[src/rtl/enc_pkg.sv]
// rtl/enc_pkg.sv - beat phase type, default sizes and message-length legality check for the RS encoder sequencer
package enc_pkg;

    typedef enum logic [1:0] {
        SEL_MES = 2'd0,
        SEL_MTP = 2'd1,
        SEL_PAR = 2'd2,
        SEL_PTM = 2'd3
    } sel_phase_t;

    localparam int ENC_SYM_DEF     = 8;
    localparam int RSC_PAR_LEN_DEF = 32;
    localparam int RSC_COD_MAX_DEF = 255;
    localparam int RSC_MES_MIN_DEF = 16;
    localparam int CW_COUNT_W      = 16;

    function automatic logic enc_mes_len_legal(input int mes_len, input int mes_min,
                                               input int cod_max, input int par_len);
        return (mes_len >= mes_min) && (mes_len <= cod_max - par_len);
    endfunction

endpackage

[src/rtl/enc_beat_classifier.sv]
// rtl/enc_beat_classifier.sv - splits one beat into message/parity lanes and locates codeword boundaries
module enc_beat_classifier
    import enc_pkg::*;
#(
    parameter int ENC_SYM = ENC_SYM_DEF,
    parameter int SW      = 9
) (
    input  logic [SW-1:0]                cnt,
    input  logic [SW-1:0]                mes_len,
    input  logic [SW-1:0]                cod_len,
    output sel_phase_t                   phase,
    output logic [$clog2(ENC_SYM+1)-1:0] mes_request,
    output logic [$clog2(ENC_SYM+1)-1:0] par_request,
    output logic                         sop,
    output logic [$clog2(ENC_SYM)-1:0]   sop_lane,
    output logic                         eop,
    output logic [$clog2(ENC_SYM)-1:0]   eop_lane
);
    localparam int RW = $clog2(ENC_SYM + 1);
    localparam int LW = $clog2(ENC_SYM);
    localparam logic [SW-1:0] BEAT = SW'(ENC_SYM);

    logic [SW-1:0] beat_end;
    logic [SW-1:0] mes_cur;
    logic [SW-1:0] mes_nxt;
    logic [SW-1:0] mes_sum;
    logic [SW-1:0] par_sum;
    logic [SW-1:0] sop_off;
    logic [SW-1:0] eop_off;

    always_comb begin
        beat_end = cnt + BEAT;
        mes_cur  = '0;
        mes_nxt  = '0;
        phase    = SEL_MES;

        // Both message terms are clamped at zero before they are combined.
        if (mes_len > cnt) begin
            mes_cur = (mes_len - cnt > BEAT) ? BEAT : (mes_len - cnt);
        end
        if (beat_end > cod_len) begin
            mes_nxt = beat_end - cod_len;
        end
        mes_sum = mes_cur + mes_nxt;
        par_sum = BEAT - mes_sum;

        if (beat_end <= mes_len) begin
            phase = SEL_MES;
        end else if (cnt < mes_len) begin
            phase = SEL_MTP;
        end else if (beat_end <= cod_len) begin
            phase = SEL_PAR;
        end else begin
            phase = SEL_PTM;
        end

        sop     = (cnt == '0) || (phase == SEL_PTM);
        sop_off = (cnt == '0) ? '0 : (cod_len - cnt);
        eop     = (beat_end >= cod_len);
        eop_off = cod_len - cnt - SW'(1);
    end

    assign mes_request = RW'(mes_sum);
    assign par_request = RW'(par_sum);
    assign sop_lane    = LW'(sop_off);
    assign eop_lane    = LW'(eop_off);

endmodule

[src/rtl/enc_sequencer.sv]
// rtl/enc_sequencer.sv - per-beat message/parity sequencer for back-to-back shortened RS codewords
module enc_sequencer
    import enc_pkg::*;
#(
    parameter int ENC_SYM     = ENC_SYM_DEF,
    parameter int RSC_PAR_LEN = RSC_PAR_LEN_DEF,
    parameter int RSC_COD_MAX = RSC_COD_MAX_DEF,
    parameter int RSC_MES_MIN = RSC_MES_MIN_DEF
) (
    input  logic                               clk,
    input  logic                               rst,
    input  logic                               gen_valid,
    input  logic [$clog2(RSC_COD_MAX+1)-1:0]   cfg_mes_len,
    output logic [$clog2(RSC_COD_MAX)-1:0]     con_counter,
    output sel_phase_t                         sel_phase,
    output logic [$clog2(ENC_SYM+1)-1:0]       mes_request,
    output logic [$clog2(ENC_SYM+1)-1:0]       par_request,
    output logic                               sop,
    output logic [$clog2(ENC_SYM)-1:0]         sop_lane,
    output logic                               eop,
    output logic [$clog2(ENC_SYM)-1:0]         eop_lane,
    output logic                               pro_finished,
    output logic [$clog2(RSC_COD_MAX+1)-1:0]   cur_mes_len,
    output logic                               cfg_err,
    output logic [CW_COUNT_W-1:0]              cw_count
);
    localparam int KW  = $clog2(RSC_COD_MAX + 1);
    localparam int CNW = $clog2(RSC_COD_MAX);
    localparam int SW  = $clog2(RSC_COD_MAX + ENC_SYM + 1);
    localparam int RW  = $clog2(ENC_SYM + 1);
    localparam int LW  = $clog2(ENC_SYM);

    logic [SW-1:0]         cnt_cur;
    logic [SW-1:0]         k_cur;
    logic [SW-1:0]         n_cur;
    logic [SW-1:0]         beat_end;
    logic [SW-1:0]         cnt_nxt;
    logic [SW-1:0]         k_nxt;
    logic [SW-1:0]         n_nxt;
    logic                  wrap;
    logic                  cfg_legal;
    logic                  err_nxt;
    logic                  fin_nxt;
    logic [CW_COUNT_W-1:0] cw_nxt;

    sel_phase_t            nx_phase;
    logic [RW-1:0]         nx_mes;
    logic [RW-1:0]         nx_par;
    logic                  nx_sop;
    logic [LW-1:0]         nx_sop_lane;
    logic                  nx_eop;
    logic [LW-1:0]         nx_eop_lane;

    always_comb begin
        cnt_cur   = SW'(con_counter);
        k_cur     = SW'(cur_mes_len);
        n_cur     = k_cur + SW'(RSC_PAR_LEN);
        beat_end  = cnt_cur + SW'(ENC_SYM);
        wrap      = (beat_end >= n_cur);
        cfg_legal = enc_mes_len_legal(int'(cfg_mes_len), RSC_MES_MIN, RSC_COD_MAX, RSC_PAR_LEN);

        cnt_nxt = cnt_cur;
        k_nxt   = k_cur;
        cw_nxt  = cw_count;
        err_nxt = cfg_err;
        fin_nxt = 1'b0;

        if (rst) begin
            cnt_nxt = '0;
            k_nxt   = cfg_legal ? SW'(cfg_mes_len) : SW'(RSC_COD_MAX - RSC_PAR_LEN);
            cw_nxt  = '0;
            err_nxt = 1'b0;
        end else if (gen_valid) begin
            // The beat being consumed holds message position K-1.
            fin_nxt = (cnt_cur < k_cur) && (beat_end >= k_cur);
            if (wrap) begin
                cnt_nxt = beat_end - n_cur;
                cw_nxt  = cw_count + CW_COUNT_W'(1);
                if (cfg_legal) begin
                    k_nxt = SW'(cfg_mes_len);
                end else begin
                    err_nxt = 1'b1;
                end
            end else begin
                cnt_nxt = beat_end;
            end
        end
        n_nxt = k_nxt + SW'(RSC_PAR_LEN);
    end

    // Outputs are registered from the classification of the next state, so
    // they always describe the beat presented in the following cycle.
    enc_beat_classifier #(
        .ENC_SYM (ENC_SYM),
        .SW      (SW)
    ) u_classifier (
        .cnt         (cnt_nxt),
        .mes_len     (k_nxt),
        .cod_len     (n_nxt),
        .phase       (nx_phase),
        .mes_request (nx_mes),
        .par_request (nx_par),
        .sop         (nx_sop),
        .sop_lane    (nx_sop_lane),
        .eop         (nx_eop),
        .eop_lane    (nx_eop_lane)
    );

    always_ff @(posedge clk) begin
        if (rst) begin
            con_counter  <= '0;
            cur_mes_len  <= KW'(k_nxt);
            cw_count     <= '0;
            cfg_err      <= 1'b0;
            pro_finished <= 1'b0;
        end else begin
            con_counter  <= CNW'(cnt_nxt);
            cur_mes_len  <= KW'(k_nxt);
            cw_count     <= cw_nxt;
            cfg_err      <= err_nxt;
            pro_finished <= fin_nxt;
        end
        sel_phase   <= nx_phase;
        mes_request <= nx_mes;
        par_request <= nx_par;
        sop         <= nx_sop;
        sop_lane    <= nx_sop_lane;
        eop         <= nx_eop;
        eop_lane    <= nx_eop_lane;
    end

endmodule
[config.mk]
export PLATFORM = ihp-sg13g2
export DESIGN_NAME = enc_sequencer
export DESIGN_NICKNAME = d
export VERILOG_FILES = /design/src/rtl/enc_pkg.sv /design/src/rtl/enc_beat_classifier.sv /design/src/rtl/enc_sequencer.sv
export SDC_FILE = /design/constraint.sdc
export NUM_CORES = 1
export LEC_CHECK = 0
export BUFFER_PORTS_ARGS = -buffer_cell sg13g2_buf_2
export CORE_ASPECT_RATIO = 0.9
export CORE_MARGIN = 20
export CORE_UTILIZATION = 61
export CTS_BUF_LIST = sg13g2_buf_8
export DETAILED_ROUTE_END_ITERATION = 10
export HOLD_SLACK_MARGIN = 0.06
export PLACE_DENSITY = 0.92
export SLEW_MARGIN = 40
export SYNTH_ARGS = -nofsm -noshare
export SYNTH_HDL_FRONTEND = slang
export SYNTH_SLANG_ARGS = --single-unit
[constraint.sdc]
create_clock -name clk -period 4.2 [get_ports clk]
set_clock_uncertainty 0.15 [all_clocks]
set_input_delay 0.84 -clock clk [delete_from_list [all_inputs] [get_ports clk]]
set_output_delay 0.84 -clock clk [all_outputs]
set_load 0.02 [all_outputs]
[ihp-sg13g2_excerpts/config.mk]
# Some lines of ihp-sg13g2/config.mk
# A value set with ?= is a default, which the design's own settings replace.
export DONT_USE_CELLS += \
sg13g2_lgcp_1 \
sg13g2_sighold \
sg13g2_slgcp_1 \
sg13g2_dfrbp_2
export IO_PLACER_V ?= Metal2
export IO_PLACER_H ?= Metal3
export MIN_ROUTING_LAYER    ?= Metal2
export MAX_ROUTING_LAYER    ?= Metal5
[ihp-sg13g2_excerpts/tech.lef]
# Some lines of ihp-sg13g2/lef/sg13g2_tech.lef
LAYER Metal1
  TYPE ROUTING ;
  DIRECTION HORIZONTAL ;
  PITCH 0.42 ;
  WIDTH 0.16 ;
END Metal1
LAYER Metal2
  TYPE ROUTING ;
  DIRECTION VERTICAL ;
  PITCH 0.48 ;
  WIDTH 0.20 ;
END Metal2
LAYER Metal3
  TYPE ROUTING ;
  DIRECTION HORIZONTAL ;
  PITCH 0.42 ;
  WIDTH 0.20 ;
END Metal3
LAYER Metal4
  TYPE ROUTING ;
  DIRECTION VERTICAL ;
  PITCH 0.48 ;
  WIDTH 0.20 ;
END Metal4
LAYER Metal5
  TYPE ROUTING ;
  DIRECTION HORIZONTAL ;
  PITCH 0.42 ;
  WIDTH 0.20 ;
END Metal5
# Some lines of ihp-sg13g2/lef/sg13g2_stdcell.lef
SITE CoreSite
  CLASS CORE ;
  SIZE 0.48 BY 3.78 ;
END CoreSite
[ihp-sg13g2_excerpts/setRC.tcl]
# Some lines of ihp-sg13g2/setRC.tcl
# Resistance in kohm and capacitance in pF, per um of wire. Final timing uses extracted values instead.
set_layer_rc -layer Metal2 -resistance 2.53519E-03 -capacitance 1.69121E-04
set_layer_rc -layer Metal3 -resistance 1.54329E-03 -capacitance 1.82832E-04
set_layer_rc -layer Metal4 -resistance 6.31424E-04 -capacitance 1.66454E-04
set_layer_rc -layer Metal5 -resistance 6.84051E-04 -capacitance 8.57431E-05
set_wire_rc -signal -resistance 2.07259E-03 -capacitance 1.73072E-04
set_wire_rc -clock -resistance 2.48603E-03 -capacitance 1.44812E-04
[ihp-sg13g2_excerpts/cells.lib]
/* An excerpt, not the whole library; the values are those that the flow read. It holds, for a
   selection of cell families, the type with the most instances after synthesis (run 1). Some cells
   of the worst setup path after layout (run 1) are included. Some of that path's arcs have their
   delay table, in full. Where several tables fit an arc's edges, the slowest sets its delay; tables
   that set no delay on this path are left out. Everything else is left out. */
/* ihp-sg13g2/lib/sg13g2_stdcell_typ_1p20V_25C.lib */
library (sg13g2_stdcell_typ_1p20V_25C) {
  delay_model : table_lookup;
  capacitive_load_unit (1,pf);
  leakage_power_unit : "1pW";
  time_unit : "1ns";
  voltage_unit : "1V";
  nom_temperature : 25;
  nom_voltage : 1.2;
  operating_conditions (sg13g2_stdcell_typ_1p20V_25C) {
    process : 1;
    temperature : 25;
    voltage : 1.2;
  }
  lu_table_template (TIMING_DELAY_7x7ds1) {
    variable_1 : input_net_transition;
    variable_2 : total_output_net_capacitance;
  }
  cell (sg13g2_a221oi_1) {
    area : 14.5152;
    pin (Y) {
      direction : "output";
      function : "!((A1*A2)+(B1*B2)+C1)";
      timing () {
        related_pin : "B1";
        timing_sense : negative_unate;
        timing_type : combinational;
        when : "(A1 * !A2 * B2 * !C1)";
        cell_rise (TIMING_DELAY_7x7ds1) {
          index_1 ("0.0186, 0.0966, 0.174, 0.3294, 0.6408, 1.263, 2.5074");
          index_2 ("0.001, 0.0234, 0.039, 0.0648, 0.108, 0.18, 0.3");
          values ( \
            "0.0954356, 0.296232, 0.433787, 0.660945, 1.04095, 1.67418, 2.72955", \
            "0.122105, 0.32595, 0.464102, 0.691878, 1.0722, 1.70558, 2.76193", \
            "0.141586, 0.351917, 0.490416, 0.718543, 1.0994, 1.73289, 2.78956", \
            "0.169938, 0.40228, 0.54362, 0.772564, 1.15366, 1.78748, 2.84372", \
            "0.207464, 0.48954, 0.64349, 0.881386, 1.26593, 1.90095, 2.95675", \
            "0.254606, 0.618826, 0.801697, 1.06937, 1.4767, 2.12261, 3.17955", \
            "0.323366, 0.80188, 1.03714, 1.36095, 1.83484, 2.5348, 3.6255" \
          );
        }
      }
    }
    pin (A1) {
      direction : "input";
      capacitance : 0.00296655;
      rise_capacitance : 0.00294125;
      fall_capacitance : 0.00299185;
    }
    pin (A2) {
      direction : "input";
      capacitance : 0.00300247;
      rise_capacitance : 0.00305076;
      fall_capacitance : 0.00295419;
    }
    pin (B1) {
      direction : "input";
      capacitance : 0.00292453;
      rise_capacitance : 0.00291621;
      fall_capacitance : 0.00293285;
    }
    pin (B2) {
      direction : "input";
      capacitance : 0.00302059;
      rise_capacitance : 0.00308525;
      fall_capacitance : 0.00295594;
    }
    pin (C1) {
      direction : "input";
      capacitance : 0.0028559;
      rise_capacitance : 0.00293337;
      fall_capacitance : 0.00277843;
    }
  }
  cell (sg13g2_and3_1) {
    area : 12.7008;
    pin (X) {
      direction : "output";
      function : "(A*B*C)";
      timing () {
        related_pin : "C";
        timing_sense : positive_unate;
        timing_type : combinational;
        cell_rise (TIMING_DELAY_7x7ds1) {
          index_1 ("0.0186, 0.0966, 0.174, 0.3294, 0.6408, 1.263, 2.5074");
          index_2 ("0.001, 0.0234, 0.039, 0.0648, 0.108, 0.18, 0.3");
          values ( \
            "0.102966, 0.178324, 0.22243, 0.294124, 0.413739, 0.612853, 0.944214", \
            "0.132, 0.208011, 0.252019, 0.323793, 0.443281, 0.642261, 0.973695", \
            "0.152779, 0.230248, 0.274508, 0.346346, 0.466001, 0.665074, 0.997022", \
            "0.18448, 0.264937, 0.309197, 0.381143, 0.500783, 0.699853, 1.03113", \
            "0.230182, 0.31692, 0.361601, 0.433694, 0.553215, 0.752401, 1.08406", \
            "0.288852, 0.39, 0.4359, 0.508476, 0.62829, 0.827051, 1.15799", \
            "0.366046, 0.489932, 0.541633, 0.617824, 0.73948, 0.938305, 1.27002" \
          );
        }
      }
    }
    pin (A) {
      direction : "input";
      capacitance : 0.00253572;
      rise_capacitance : 0.0025286;
      fall_capacitance : 0.00254283;
    }
    pin (B) {
      direction : "input";
      capacitance : 0.00251441;
      rise_capacitance : 0.00255653;
      fall_capacitance : 0.00247229;
    }
    pin (C) {
      direction : "input";
      capacitance : 0.00252248;
      rise_capacitance : 0.00257661;
      fall_capacitance : 0.00246835;
    }
  }
  cell (sg13g2_buf_1) {
    area : 7.2576;
    pin (X) {
      direction : "output";
      function : "A";
      timing () {
        related_pin : "A";
        timing_sense : positive_unate;
        timing_type : combinational;
        cell_rise (TIMING_DELAY_7x7ds1) {
          index_1 ("0.0186, 0.0966, 0.174, 0.3294, 0.6408, 1.263, 2.5074");
          index_2 ("0.001, 0.0234, 0.039, 0.0648, 0.108, 0.18, 0.3");
          values ( \
            "0.0497009, 0.115315, 0.158891, 0.230819, 0.350969, 0.551218, 0.884669", \
            "0.0829743, 0.149228, 0.192875, 0.26469, 0.385024, 0.585176, 0.91895", \
            "0.103788, 0.170779, 0.214343, 0.286279, 0.406452, 0.606907, 0.940268", \
            "0.132908, 0.202704, 0.246186, 0.317797, 0.437829, 0.63809, 0.971759", \
            "0.172056, 0.249008, 0.292117, 0.363637, 0.483223, 0.683356, 1.01661", \
            "0.224761, 0.315172, 0.358203, 0.429152, 0.5489, 0.747993, 1.08054", \
            "0.295565, 0.406667, 0.45348, 0.525325, 0.64542, 0.845755, 1.1786" \
          );
        }
      }
    }
    pin (A) {
      direction : "input";
      capacitance : 0.00226339;
      rise_capacitance : 0.00229273;
      fall_capacitance : 0.00223405;
    }
  }
  cell (sg13g2_dfrbpq_1) {
    area : 48.9888;
    cell_leakage_power : 510.516;
    pin (Q) {
      direction : "output";
      function : "IQ";
    }
    pin (CLK) {
      direction : "input";
      capacitance : 0.00276968;
      rise_capacitance : 0.00296935;
      fall_capacitance : 0.00253673;
    }
    pin (D) {
      direction : "input";
      capacitance : 0.00141962;
      rise_capacitance : 0.00140953;
      fall_capacitance : 0.00142972;
    }
    pin (RESET_B) {
      direction : "input";
      capacitance : 0.00508666;
      rise_capacitance : 0.00509659;
      fall_capacitance : 0.00507838;
    }
    ff (IQ,IQN) {
      clear : "RESET_B'";
      clocked_on : "CLK";
      next_state : "D";
    }
  }
  cell (sg13g2_nand2_1) {
    area : 7.2576;
    cell_leakage_power : 81.2456;
    pin (Y) {
      direction : "output";
      function : "!(A*B)";
    }
    pin (A) {
      direction : "input";
      capacitance : 0.00288593;
      rise_capacitance : 0.00292764;
      fall_capacitance : 0.00284422;
    }
    pin (B) {
      direction : "input";
      capacitance : 0.00297812;
      rise_capacitance : 0.00309603;
      fall_capacitance : 0.0028602;
    }
  }
  cell (sg13g2_nor2_1) {
    area : 7.2576;
    cell_leakage_power : 82.9235;
    pin (Y) {
      direction : "output";
      function : "!(A+B)";
    }
    pin (A) {
      direction : "input";
      capacitance : 0.00304068;
      rise_capacitance : 0.00301218;
      fall_capacitance : 0.00306918;
    }
    pin (B) {
      direction : "input";
      capacitance : 0.00291906;
      rise_capacitance : 0.00299277;
      fall_capacitance : 0.00284534;
    }
  }
}
-- Use of the excerpt's cells after synthesis (run 1)
- instances and area (library cell ; number ; area (um^2)):
    nor2_1 ; 55 ; 399.2
    dfrbpq_1 ; 51 ; 2498.4
    nand2_1 ; 41 ; 297.6
    a221oi_1 ; 22 ; 319.3
    buf_1 ; 12 ; 87.1
    and3_1 ; 9 ; 114.3
    types not in the excerpt (36) ; 384 ; 4250.5
    all cells ; 574 ; 7966.4

-- Cell delays on the worst setup path of the routed design (run 1)
With extracted wires. A load is pins plus wire; the timer also models wire resistance, so a delay can differ from the table's value at that load.
- kind: register -> register
- clock arrival at the launching flip-flop: 0.1685 ns
- arc by arc (library cell ; timing arc ; edges ; input wire delay (ns) ; input transition (ns) ; fanout ; output load (pF) ; arc delay (ns) ; output arrival (ns)):
    dfrbpq_1 ; CLK to Q ; rise to rise ; 0.0000 ; 0.0281 ; 2 ; 0.0080 ; 0.1814 ; 0.3499
    buf_1 ; A to X ; rise to rise ; 0.0000 ; 0.0427 ; 8 ; 0.0362 ; 0.1611 ; 0.5110
    buf_1 ; A to X ; rise to rise ; 0.0002 ; 0.1527 ; 8 ; 0.0379 ; 0.2051 ; 0.7164
    and2_1 ; A to X ; rise to rise ; 0.0005 ; 0.1603 ; 4 ; 0.0164 ; 0.1641 ; 0.8809
    buf_1 ; A to X ; rise to rise ; 0.0003 ; 0.0793 ; 8 ; 0.0401 ; 0.1881 ; 1.0693
    and3_1 ; C to X ; rise to rise ; 0.0004 ; 0.1686 ; 1 ; 0.0042 ; 0.1623 ; 1.2320
    a221oi_1 ; A2 to Y ; rise to fall ; 0.0000 ; 0.0381 ; 3 ; 0.0179 ; 0.1397 ; 1.3717
    a221oi_1 ; C1 to Y ; fall to rise ; 0.0004 ; 0.1674 ; 2 ; 0.0147 ; 0.2187 ; 1.5908
    a21oi_2 ; B1 to Y ; rise to fall ; 0.0003 ; 0.2420 ; 3 ; 0.0102 ; 0.0795 ; 1.6706
    buf_1 ; A to X ; fall to fall ; 0.0001 ; 0.0727 ; 8 ; 0.0451 ; 0.1796 ; 1.8503
    o21ai_1 ; A1 to Y ; fall to rise ; 0.0008 ; 0.1442 ; 6 ; 0.0311 ; 0.3260 ; 2.1772
    a22oi_1 ; B1 to Y ; rise to fall ; 0.0004 ; 0.3348 ; 6 ; 0.0293 ; 0.2829 ; 2.4605
    nand2b_2 ; A_N to Y ; fall to fall ; 0.0003 ; 0.2183 ; 5 ; 0.0197 ; 0.2028 ; 2.6637
    a21o_1 ; A2 to X ; fall to fall ; 0.0002 ; 0.0954 ; 1 ; 0.0038 ; 0.1395 ; 2.8035
    o21ai_1 ; B1 to Y ; fall to rise ; 0.0000 ; 0.0328 ; 3 ; 0.0129 ; 0.0735 ; 2.8770
    o21ai_1 ; A2 to Y ; rise to fall ; 0.0001 ; 0.1740 ; 2 ; 0.0089 ; 0.1183 ; 2.9954
    a221oi_1 ; B1 to Y ; fall to rise ; 0.0000 ; 0.0915 ; 4 ; 0.0218 ; 0.3092 ; 3.3046
    nor4_1 ; B to Y ; rise to fall ; 0.0004 ; 0.3265 ; 2 ; 0.0075 ; 0.1420 ; 3.4470
    nor4_1 ; A to Y ; fall to rise ; 0.0000 ; 0.0951 ; 1 ; 0.0074 ; 0.2166 ; 3.6637
    xor2_1 ; B to X ; rise to rise ; 0.0001 ; 0.1817 ; 1 ; 0.0035 ; 0.1436 ; 3.8074
- data arrival time: 3.8075 ns
- required time: 4.0944 ns
- path slack: 0.2869 ns

==> results of run 1 <==
## state kept, by name (all words and copies together), names as in the netlist
name,flops
sel_phase,2
eop,1
cfg_err,1
mes_request,3
sop,1
sop_lane,3
cw_count,16
cur_mes_len,8
con_counter,8
eop_lane,3
par_request,4
pro_finished,1
## through the flow
step | worst slack [ps] | power (uW) | hold slack (ps) | utilization (%) | cell area [um^2]
3_3_place_gp | 613 | 1820 | 131 | 69.7 | 8530
2_1_floorplan | 1160 | 1660 | 172 | - | 8330
5_1_grt | 2.71 | 2270 | 155 | 71.6 | 8770
3_5_place_dp | 432 | 1860 | 133 | 69.7 | 8530
6_report | 287 | 2150 | 140 | 71.6 | 8770
4_1_cts | 413 | 2140 | 145 | 71.6 | 8770
## worst max-delay path, delay by kind of cell (launching register included)
kind,cells,cell delay (ps)
and+or+nand+nor,5,880
buffers and inverters,4,740
AOI/OAI and AO/OA,9,1690
xor gates and xnor gates,1,140
DFF,1,180
## cell usage after synthesis (11+ instances only)
library cell   n
nor2_1        55
dfrbpq_1      51
nand2_1       41
xnor2_1       38
o21ai_1       37
inv_1         33
a21oi_1       30
nand3_1       26
a221oi_1      22
nor3_1        20
a22oi_1       17
nor4_1        15
xor2_1        15
a21o_1        13
buf_2         13
buf_1         12
nand2b_1      12
buf_4         11
nor2b_1       11
## cell type report
class / instances / area [um^2] / share of cell area (%)
multi-input combinational: 440 / 4640 / 52.9
sequential: 51 / 2500 / 28.5
timing repair buffer: 95 / 802 / 9.14
tie: 51 / 370 / 4.22
inverter: 38 / 220 / 2.50
clock buffer: 9 / 212 / 2.42
clock inverter: 5 / 27.2 / 0.310
## metal layers
| metal | part of all wire (%) | up-vias | global-route usage [%] |
|---|---|---|---|
| Metal5 | 0.046 | - | 0 |
| Metal4 | 8.0 | 2 | 0.696 |
| Metal3 | 43 | 288 | 14.7 |
| Metal1 | - | 2207 | - |
| Metal2 | 49 | 2008 | 24.9 |
## worst max-delay path by stage
stage | startpoint | end | slack [ps] | cells after the start
6_report | con_counter[3] | par_request[3] | 290 | 19
5_1_grt | con_counter[4] | par_request[3] | 3 | 18
4_1_cts | con_counter[3] | par_request[3] | 410 | 19
3_3_place_gp | con_counter[3] | par_request[3] | 610 | 19
2_1_floorplan | con_counter[4] | par_request[3] | 1160 | 19
3_5_place_dp | con_counter[4] | par_request[3] | 430 | 17
## where the power goes
part	switching, uW	internal, uW
registers	43.0	810
clock network	115	161
logic	650	374
total	808	1350
## kinds of logic (layout without fill, tap and decap cells)
| family | Yosys count | count (layout) | share of synthesized area, % |
|---|---|---|---|
| xor+xnor | 53 | 53 | 9.66 |
| simple gates | 252 | 252 | 29.3 |
| flops | 51 | 51 | 31.4 |
| other cells | 1 | 51 | 0.0911 |
| compound gates | 127 | 127 | 17.5 |
| buf+inv | 82 | 147 | 10.2 |
| mux | 8 | 8 | 1.82 |
==> impl_metrics.py, run 1 <==
metrics = {
    "worst_setup_path": {
        "worst_ep_arrival_time_ps": 3810,
        "reg2reg_depth": 19,
        "r2r_slack_ps": 290,
        "r2r-end": "par_request[3]",
        "slowest_delay_ps": 330,
        "crit_fanout": 8,
        "cp-end-kind": "flip-flop",
        "worst_ep_required_time_ps": 4090,
        "cpMostUsedCell": "buf_1",
        "cpMaxStageDelayCell": "o21ai_1",
        "r2r-start": "con_counter[3]",
        "critPathKind": "flip-flop to flip-flop",
        "crit_chain": "buf_1 -> buf_1 -> and2_1 -> buf_1 -> and3_1 -> a221oi_1 -> a221oi_1 -> a21oi_2 -> buf_1 -> o21ai_1 -> a22oi_1 -> nand2b_2 -> a21o_1 -> o21ai_1 -> o21ai_1 -> a221oi_1 -> nor4_1 -> nor4_1 -> xor2_1",
        "startpoint_type": "flip-flop",
    },
    "place": {
        "hpwlAfterDp_um": 14100,
        "dp_cells": 675,
        "place.gp.congestion": 0.513,
        "numPortBuffers": 62,
    },
    "cells_and_area": {
        "areaGrowthSynthToFinish_pct": 10.1,
        "n_fill_cell": 582,
        "layout_common_cells": "buf_2 (62), nor2_1 (55), dfrbpq_1 (51), tiehi (51), nand2_1 (41)",
        "layout.cells.non_filler": 689,
        "final_common_cell": "buf_2",
        "n_antenna_cell": 0,
        "drive_gt1_share_pct": 15.1,
        "nets": 697,
    },
    "timing": {
        "slew_violations": 0,
        "drv_fanout": 0,
        "fmax_mhz": 256,
        "worst_pin_slew_ps": 513,
        "min_period_ps": 3910,
        "max-slew-margin-rel_pct": 79.6,
        "tns_ps": 0,
        "grt_setup_unrepaired": "false",
        "hold_viol_final": 0,
        "finalSetupViolations": 0,
        "min_period_over_period_pct": 93.2,
    },
    "synth": {
        "ys_seq_area_share_pct": 31.4,
        "ys.flop_type": "dfrbpq_1",
        "synthTopCellsByArea": "dfrbpq_1 (31%), xnor2_1 (6.9%), nor2_1 (5.0%)",
        "synth_seq_cells": 51,
        "syn_area_um2": 7970,
        "syn_inst": 574,
        "yosysWarnings": 1,
        "avgSynthCellArea_um2": 13.9,
        "synth_top_area_share_pct": 31.4,
        "yosysTopAreaCell": "dfrbpq_1",
        "yosysUniqueCellTypes": 42,
    },
    "cts": {
        "numClockSinks": 51,
        "cts.reportedPaths.clkPinSlew_ps": 30,
        "clock_latency_ps": 170,
        "cts_buffer_depth": 2,
        "ctsHoldBuffers": 0,
        "htreeDepth": 3,
        "cts_resized": 0,
        "cts_buffers": 9,
        "post-cts-setup-buffer-count": 0,
        "cts_tree": "done",
        "cts-root-buf": "buf_8",
    },
    "min_path": {
        "holdPathStages": 2,
        "min_path_type": "flip-flop to flip-flop",
        "min_from": "cfg_err",
        "hold_end": "cfg_err",
    },
    "global_routing": {
        "grt_max_degree": 9,
        "antenna_found_initial": 0,
        "gr-total-overflow": 0,
        "grtUsageTotal_pct": 9.74,
        "grt_pass1_vias": 4339,
        "grt_pass1_wl_um": 27500,
    },
    "job": {
        "drv_cap": 0,
    },
    "routing": {
        "dr.pass1.iters": 5,
        "wl_metal4_um": 1370,
        "wl_metal2_um": 8470,
        "antenna_left": 0,
        "postRouteWirelength_um": 17200,
        "via_count": 4505,
        "wl_metal3_um": 7390,
        "drc": 0,
        "wl_per_cell_um": 25.0,
        "viasPerCell": 6.54,
        "drt_iter0_drc": 380,
    },
    "floorplan": {
        "taps": 0,
        "start_util_pct": 65.1,
        "dieWidth_um": 160,
        "die-area_um2": 23800,
        "core_region_area_um2": 12200,
        "fp.dieH_um": 148,
        "row_count": 27,
        "pin_count": 63,
    },
    "pwr": {
        "ir_worst_vdd_v": 0.00618,
        "p_per_area_nw_per_um2": 245,
        "leakage_uw": 0.262,
    },
    "status": {
        "status": "finished clean",
    },
}
Note: power is estimated with default switching activity, not from simulation.
==> run 2, diff against run 1 <==
- SETUP_SLACK_MARGIN: not set -> 0.4
==> run 2 against run 1 <==
Compared with the run above:
- final cell count rose by 3.6%
- via count rose by 3.7%
- combinational power rose by 7%
- first-iteration DRC count rose by 0.26%
- power rose by 3.0%
- non-clock buffer count rose by 25
- flip-flop and latch count did not move
- sequential share of layout area fell by 0.71 points
- global-route usage did not move
- critical path depth did not move
- critical path type unchanged
- critical endpoint is now mes_request[1]
- largest power group unchanged
- highest routed layer unchanged
==> impl_metrics.py, run 2 (synthesized netlist as in run 1, its figures left out) <==
metrics = {
    "global_routing": {
        "antenna_found_initial": 0,
        "grt_pass1_vias": 4339,
        "gr-total-overflow": 0,
        "grt_pass1_wl_um": 27500,
        "grt_max_degree": 9,
        "grtUsageTotal_pct": 9.74,
    },
    "worst_setup_path": {
        "crit_path_end": "mes_request[1]",
        "startpoint": "con_counter[4]",
        "r2r-start": "con_counter[4]",
        "reg2reg_depth": 19,
        "startpoint_type": "flip-flop",
        "r2r-end": "mes_request[1]",
        "r2r_slack_ps": 550,
        "critPathKind": "flip-flop to flip-flop",
        "cp-end-kind": "flip-flop",
        "crit_fanout": 8,
        "worst_ep_arrival_time_ps": 3540,
        "worst_ep_required_time_ps": 4090,
    },
    "cells_and_area": {
        "n_fill_cell": 551,
        "largest_register_ffs": 16,
        "areaGrowthSynthToFinish_pct": 13.0,
        "drive_gt1_share_pct": 16.5,
        "reg_top3": "cw_count: 16 flops, con_counter: 8 flops, cur_mes_len: 8 flops",
        "nets": 722,
        "layout_common_cells": "buf_2 (73), nor2_1 (54), dfrbpq_1 (51), tiehi (51), buf_1 (46)",
        "final_common_cell": "buf_2",
        "regMostFlops": "cw_count",
        "n_antenna_cell": 0,
        "final_core_utilization_pct": 73.5,
    },
    "cts": {
        "htreeDepth": 3,
        "cts_buffers": 9,
        "clock_latency_ps": 170,
        "ctsHoldBuffers": 0,
        "cts_buffer_depth": 2,
        "cts_tree": "done",
        "numClockSinks": 51,
        "cts-root-buf": "buf_8",
        "cts.reportedPaths.clkPinSlew_ps": 30,
    },
    "floorplan": {
        "die-area_um2": 23800,
        "fp.dieH_um": 148,
        "taps": 0,
        "core_region_area_um2": 12200,
        "start_util_pct": 65.1,
        "pin_count": 63,
        "row_count": 27,
        "dieWidth_um": 160,
    },
    "timing": {
        "worst_pin_slew_ps": 543,
        "tns_ps": 0,
        "slew_violations": 0,
        "fmax_mhz": 274,
        "finalSetupViolations": 0,
        "grt_setup_unrepaired": "false",
        "hold_viol_final": 0,
        "max-slew-margin-rel_pct": 78.4,
        "min_period_ps": 3650,
        "drv_fanout": 0,
        "min_period_over_period_pct": 86.8,
    },
    "pwr": {
        "p_per_area_nw_per_um2": 247,
        "power_uw": 2220,
        "leakage_uw": 0.255,
        "ir_worst_vdd_v": 0.0133,
    },
    "routing": {
        "wl_metal4_um": 1510,
        "wl_per_cell_um": 25.0,
        "wl_metal2_um": 8780,
        "dr.pass1.iters": 5,
        "drt_iter0_drc": 381,
        "drc": 0,
        "viasPerCell": 6.54,
        "antenna_left": 0,
        "postRouteWirelength_um": 17900,
        "wl_metal3_um": 7460,
        "via_count": 4671,
    },
    "place": {
        "hpwlAfterDp_um": 14100,
        "place.gp.congestion": 0.513,
        "numPortBuffers": 62,
    },
    "min_path": {
        "min_path_type": "flip-flop to flip-flop",
    },
    "job": {
        "drv_cap": 0,
    },
    "status": {
        "status": "finished clean",
    },
}
run 2: cell count changes in the layout (fill, tap and decap cells not counted):
cell     delta
buf_1      +13
buf_2      +11
buf_8       +1
nor2_1      -1
nor2_2      +1
nor2b_1     -1
nor2b_2     +1
run 2: final cells by class:
type	instances	area (um^2)	area share, %
clock buffers	9	212	2.36
clock inverters	5	27.2	0.302
inverters	38	220	2.44
multi-input cells	440	4650	51.7
flip-flops and latches	51	2500	27.8
tie cells	51	370	4.11
repair buffers	120	1020	11.3
run 2: per-stage QoR:
stage | hold slack, ps | area [um^2] | std cells | worst slack, ps
2_1_floorplan | 172 | 8330 | 624 | 1160
3_3_place_gp | 131 | 8530 | 675 | 613
3_5_place_dp | 133 | 8530 | 675 | 432
4_1_cts | 145 | 8770 | 689 | 413
5_1_grt | 155 | 9000 | 714 | 353
6_report | 140 | 9000 | 714 | 553
run 2: what timing repair did:
| action | 4_1_cts | 5_1_grt |
|---|---|---|
| setup buffers | 0 | 25 |
| setup endpoints to repair | 0 | 13 |
| gates resized for setup | 0 | 9 |
run 2: worst min path at each step:
stage	startpoint	end	depth (start not counted)
floorplan	cfg_err	cfg_err	2
global placement	cfg_err	cfg_err	2
detailed placement	cfg_err	cfg_err	2
CTS	cfg_err	cfg_err	2
global route	cfg_err	cfg_err	2
finish	cfg_err	cfg_err	2
run 2: routing by layer:
metal / share of wire, % / GRT usage [%]
Metal2: 49 / 24.9
Metal3: 42 / 14.7
Metal4: 8.5 / 0.696
Metal5: 0.61 / 0
run 2: power by group:
group	internal [uW]	switching [uW]
Clock	161	116
Combinational	412	675
Sequential	810	44.4
Total	1380	836
run 2: critical path, cell delays in order (launching register included):
cell      delay [ps]
dfrbpq_1         240
buf_2            160
xor2_1           200
mux2_1           220
or4_1            240
a221oi_1         260
a21o_1           150
buf_1            150
buf_2            170
a21oi_2          100
nor4_2           210
a221oi_1         230
nor3_1           120
a221oi_1          70
a221oi_1         230
a21oi_2          160
inv_2             70
and2_1           150
a22oi_1          100
a22oi_1          110
==> run 3, diff against run 2 <==
- CORE_MARGIN: 20 -> 24
- CORE_UTILIZATION: 61 -> 57
- PLACE_DENSITY: 0.92 -> 0.87
==> run 3 against run 2 <==
Compared with the run above:
- power fell by 1.2%
- die area rose by 16%
- utilization fell by 7.7 points
- flip-flop and latch count did not move
- combinational power barely moved
- critical path type unchanged
- critical endpoint is now par_request[3]
==> impl_metrics.py, run 3 (synthesized netlist as in run 1, its figures left out) <==
metrics = {
    "floorplan": {
        "dieWidth_um": 173,
        "taps": 0,
        "core_region_area_um2": 13600,
        "start_util_pct": 58.5,
        "row_count": 29,
        "pin_count": 63,
        "die-area_um2": 27600,
        "fp.dieH_um": 160,
    },
    "worst_setup_path": {
        "critPathKind": "flip-flop to flip-flop",
        "worst_ep_arrival_time_ps": 3530,
        "reg2reg_depth": 19,
        "r2r_slack_ps": 570,
        "crit_fanout": 8,
        "r2r-end": "par_request[3]",
        "r2r-start": "con_counter[4]",
        "startpoint_type": "flip-flop",
        "cp-end-kind": "flip-flop",
        "startpoint": "con_counter[4]",
        "worst_ep_required_time_ps": 4100,
    },
    "timing": {
        "slew_violations": 0,
        "grt_setup_unrepaired": "false",
        "finalSetupViolations": 0,
        "max-slew-margin-rel_pct": 83.2,
        "tns_ps": 0,
        "min_period_over_period_pct": 86.4,
        "worst_pin_slew_ps": 422,
        "drv_fanout": 0,
        "hold_viol_final": 0,
        "whs_ps": 155,
        "fmax_mhz": 276,
        "worst_slack_ps": 571,
        "min_period_ps": 3630,
    },
    "cells_and_area": {
        "multi_input_area_um2": 4650,
        "n_antenna_cell": 0,
        "areaGrowthSynthToFinish_pct": 12.5,
        "layout_common_cells": "buf_2 (69), nor2_1 (54), dfrbpq_1 (51), tiehi (51), buf_1 (49)",
        "largest_register_ffs": 16,
        "reg_top3": "cw_count: 16 flops, con_counter: 8 flops, cur_mes_len: 8 flops",
        "drive_gt1_share_pct": 16.0,
        "nets": 720,
        "final_core_utilization_pct": 65.8,
        "regArea_um2": 2500,
        "regMostFlops": "cw_count",
        "final_common_cell": "buf_2",
        "n_fill_cell": 683,
        "layout.cells.non_filler": 712,
    },
    "routing": {
        "antenna_left": 0,
        "dr.pass1.iters": 5,
        "drc": 0,
        "wl_per_cell_um": 25.0,
        "viasPerCell": 6.55,
        "via_count": 4666,
        "postRouteWirelength_um": 17800,
        "drt_iter0_drc": 424,
    },
    "global_routing": {
        "antenna_found_initial": 0,
        "grtUsageTotal_pct": 8.46,
        "grt_pass1_vias": 4232,
        "gr-total-overflow": 0,
        "grt_pass1_wl_um": 27500,
        "grt_max_degree": 9,
    },
    "pwr": {
        "p_per_area_nw_per_um2": 245,
        "ir_worst_vdd_v": 0.00288,
        "leakage_uw": 0.339,
    },
    "place": {
        "place.gp.congestion": 0.503,
        "hpwlAfterDp_um": 14300,
        "numPortBuffers": 62,
        "dpl_worst_slack_ps": 378,
        "dp_cells": 676,
    },
    "cts": {
        "ctsHoldBuffers": 0,
        "clock_latency_ps": 180,
        "cts_buffers": 9,
        "numClockSinks": 51,
        "cts-root-buf": "buf_8",
        "cts_buffer_depth": 2,
        "htreeDepth": 3,
        "cts.reportedPaths.clkPinSlew_ps": 30,
        "cts_tree": "done",
    },
    "status": {
        "status": "finished clean",
    },
    "job": {
        "drv_cap": 0,
    },
    "min_path": {
        "holdPathStages": 2,
        "min_from": "cfg_err",
        "min_path_type": "flip-flop to flip-flop",
        "hold_end": "cfg_err",
    },
}
==> run 3: cell count changes in the layout (fill, tap and decap cells not counted), sizes merged <==
cell  before  now
buf      129  127
==> run 3: report_power, final <==
group	switching [uW]	internal, uW
sequential	45.5	810
clock	120	161
combinational	655	400
==> run 3: how the worst max path moves through the flow <==
stage | depth (start not counted) | to | slack (ps)
6_report | 19 | par_request[3] | 570
3_3_place_gp | 14 | par_request[3] | 490
4_1_cts | 18 | par_request[3] | 430
5_1_grt | 19 | par_request[3] | 390
3_5_place_dp | 14 | par_request[3] | 380
2_1_floorplan | 19 | par_request[3] | 1160
==> run 3: cell type report <==
type,count,share of cell area (%)
Multi-Input combinational cell,440,51.9
Clock buffer,9,2.37
Tie cell,51,4.13
Clock inverter,5,0.304
Inverter,38,2.45
Timing Repair Buffer,118,11.0
Sequential cell,51,27.9
==> run 3: metal layers <==
layer   global-route usage, %  vias to the layer above  wire length (um)
Metal4                  0.271                        2              1370
Metal5                      0                        -                12
Metal1                      -                     2257                 -
Metal2                   22.2                     2096              9010
Metal3                   12.4                      311              7390
==> run 3: metrics by stage <==
step | total power (uW) | area, um^2
floorplan | 1660 | 8330
global placement | 1820 | 8540
detailed placement | 1860 | 8540
CTS | 2150 | 8780
global route | 2320 | 8960
finish | 2190 | 8960
==> run 3: worst max-delay path: stages (launching register included) <==
cell      delay [ps]
dfrbpq_1         250
buf_1            180
and4_1           250
buf_1            150
xnor2_1          130
or2_1            130
a221oi_1         180
a21o_2           160
buf_1            140
buf_2            170
nand3_1          150
a21oi_2          150
a22oi_1          160
or2_1            140
a22oi_1          200
nand3_1          190
o21ai_1          130
nor4_1           130
nor4_1           220
xor2_1           140
==> run 3: what timing repair did <==
item | 4_1_cts | 5_1_grt
endpoints found under the hold margin | 0 | 0
endpoints found under the setup margin | 0 | 11
gates resized for setup | 0 | 4
setup buffers | 0 | 22
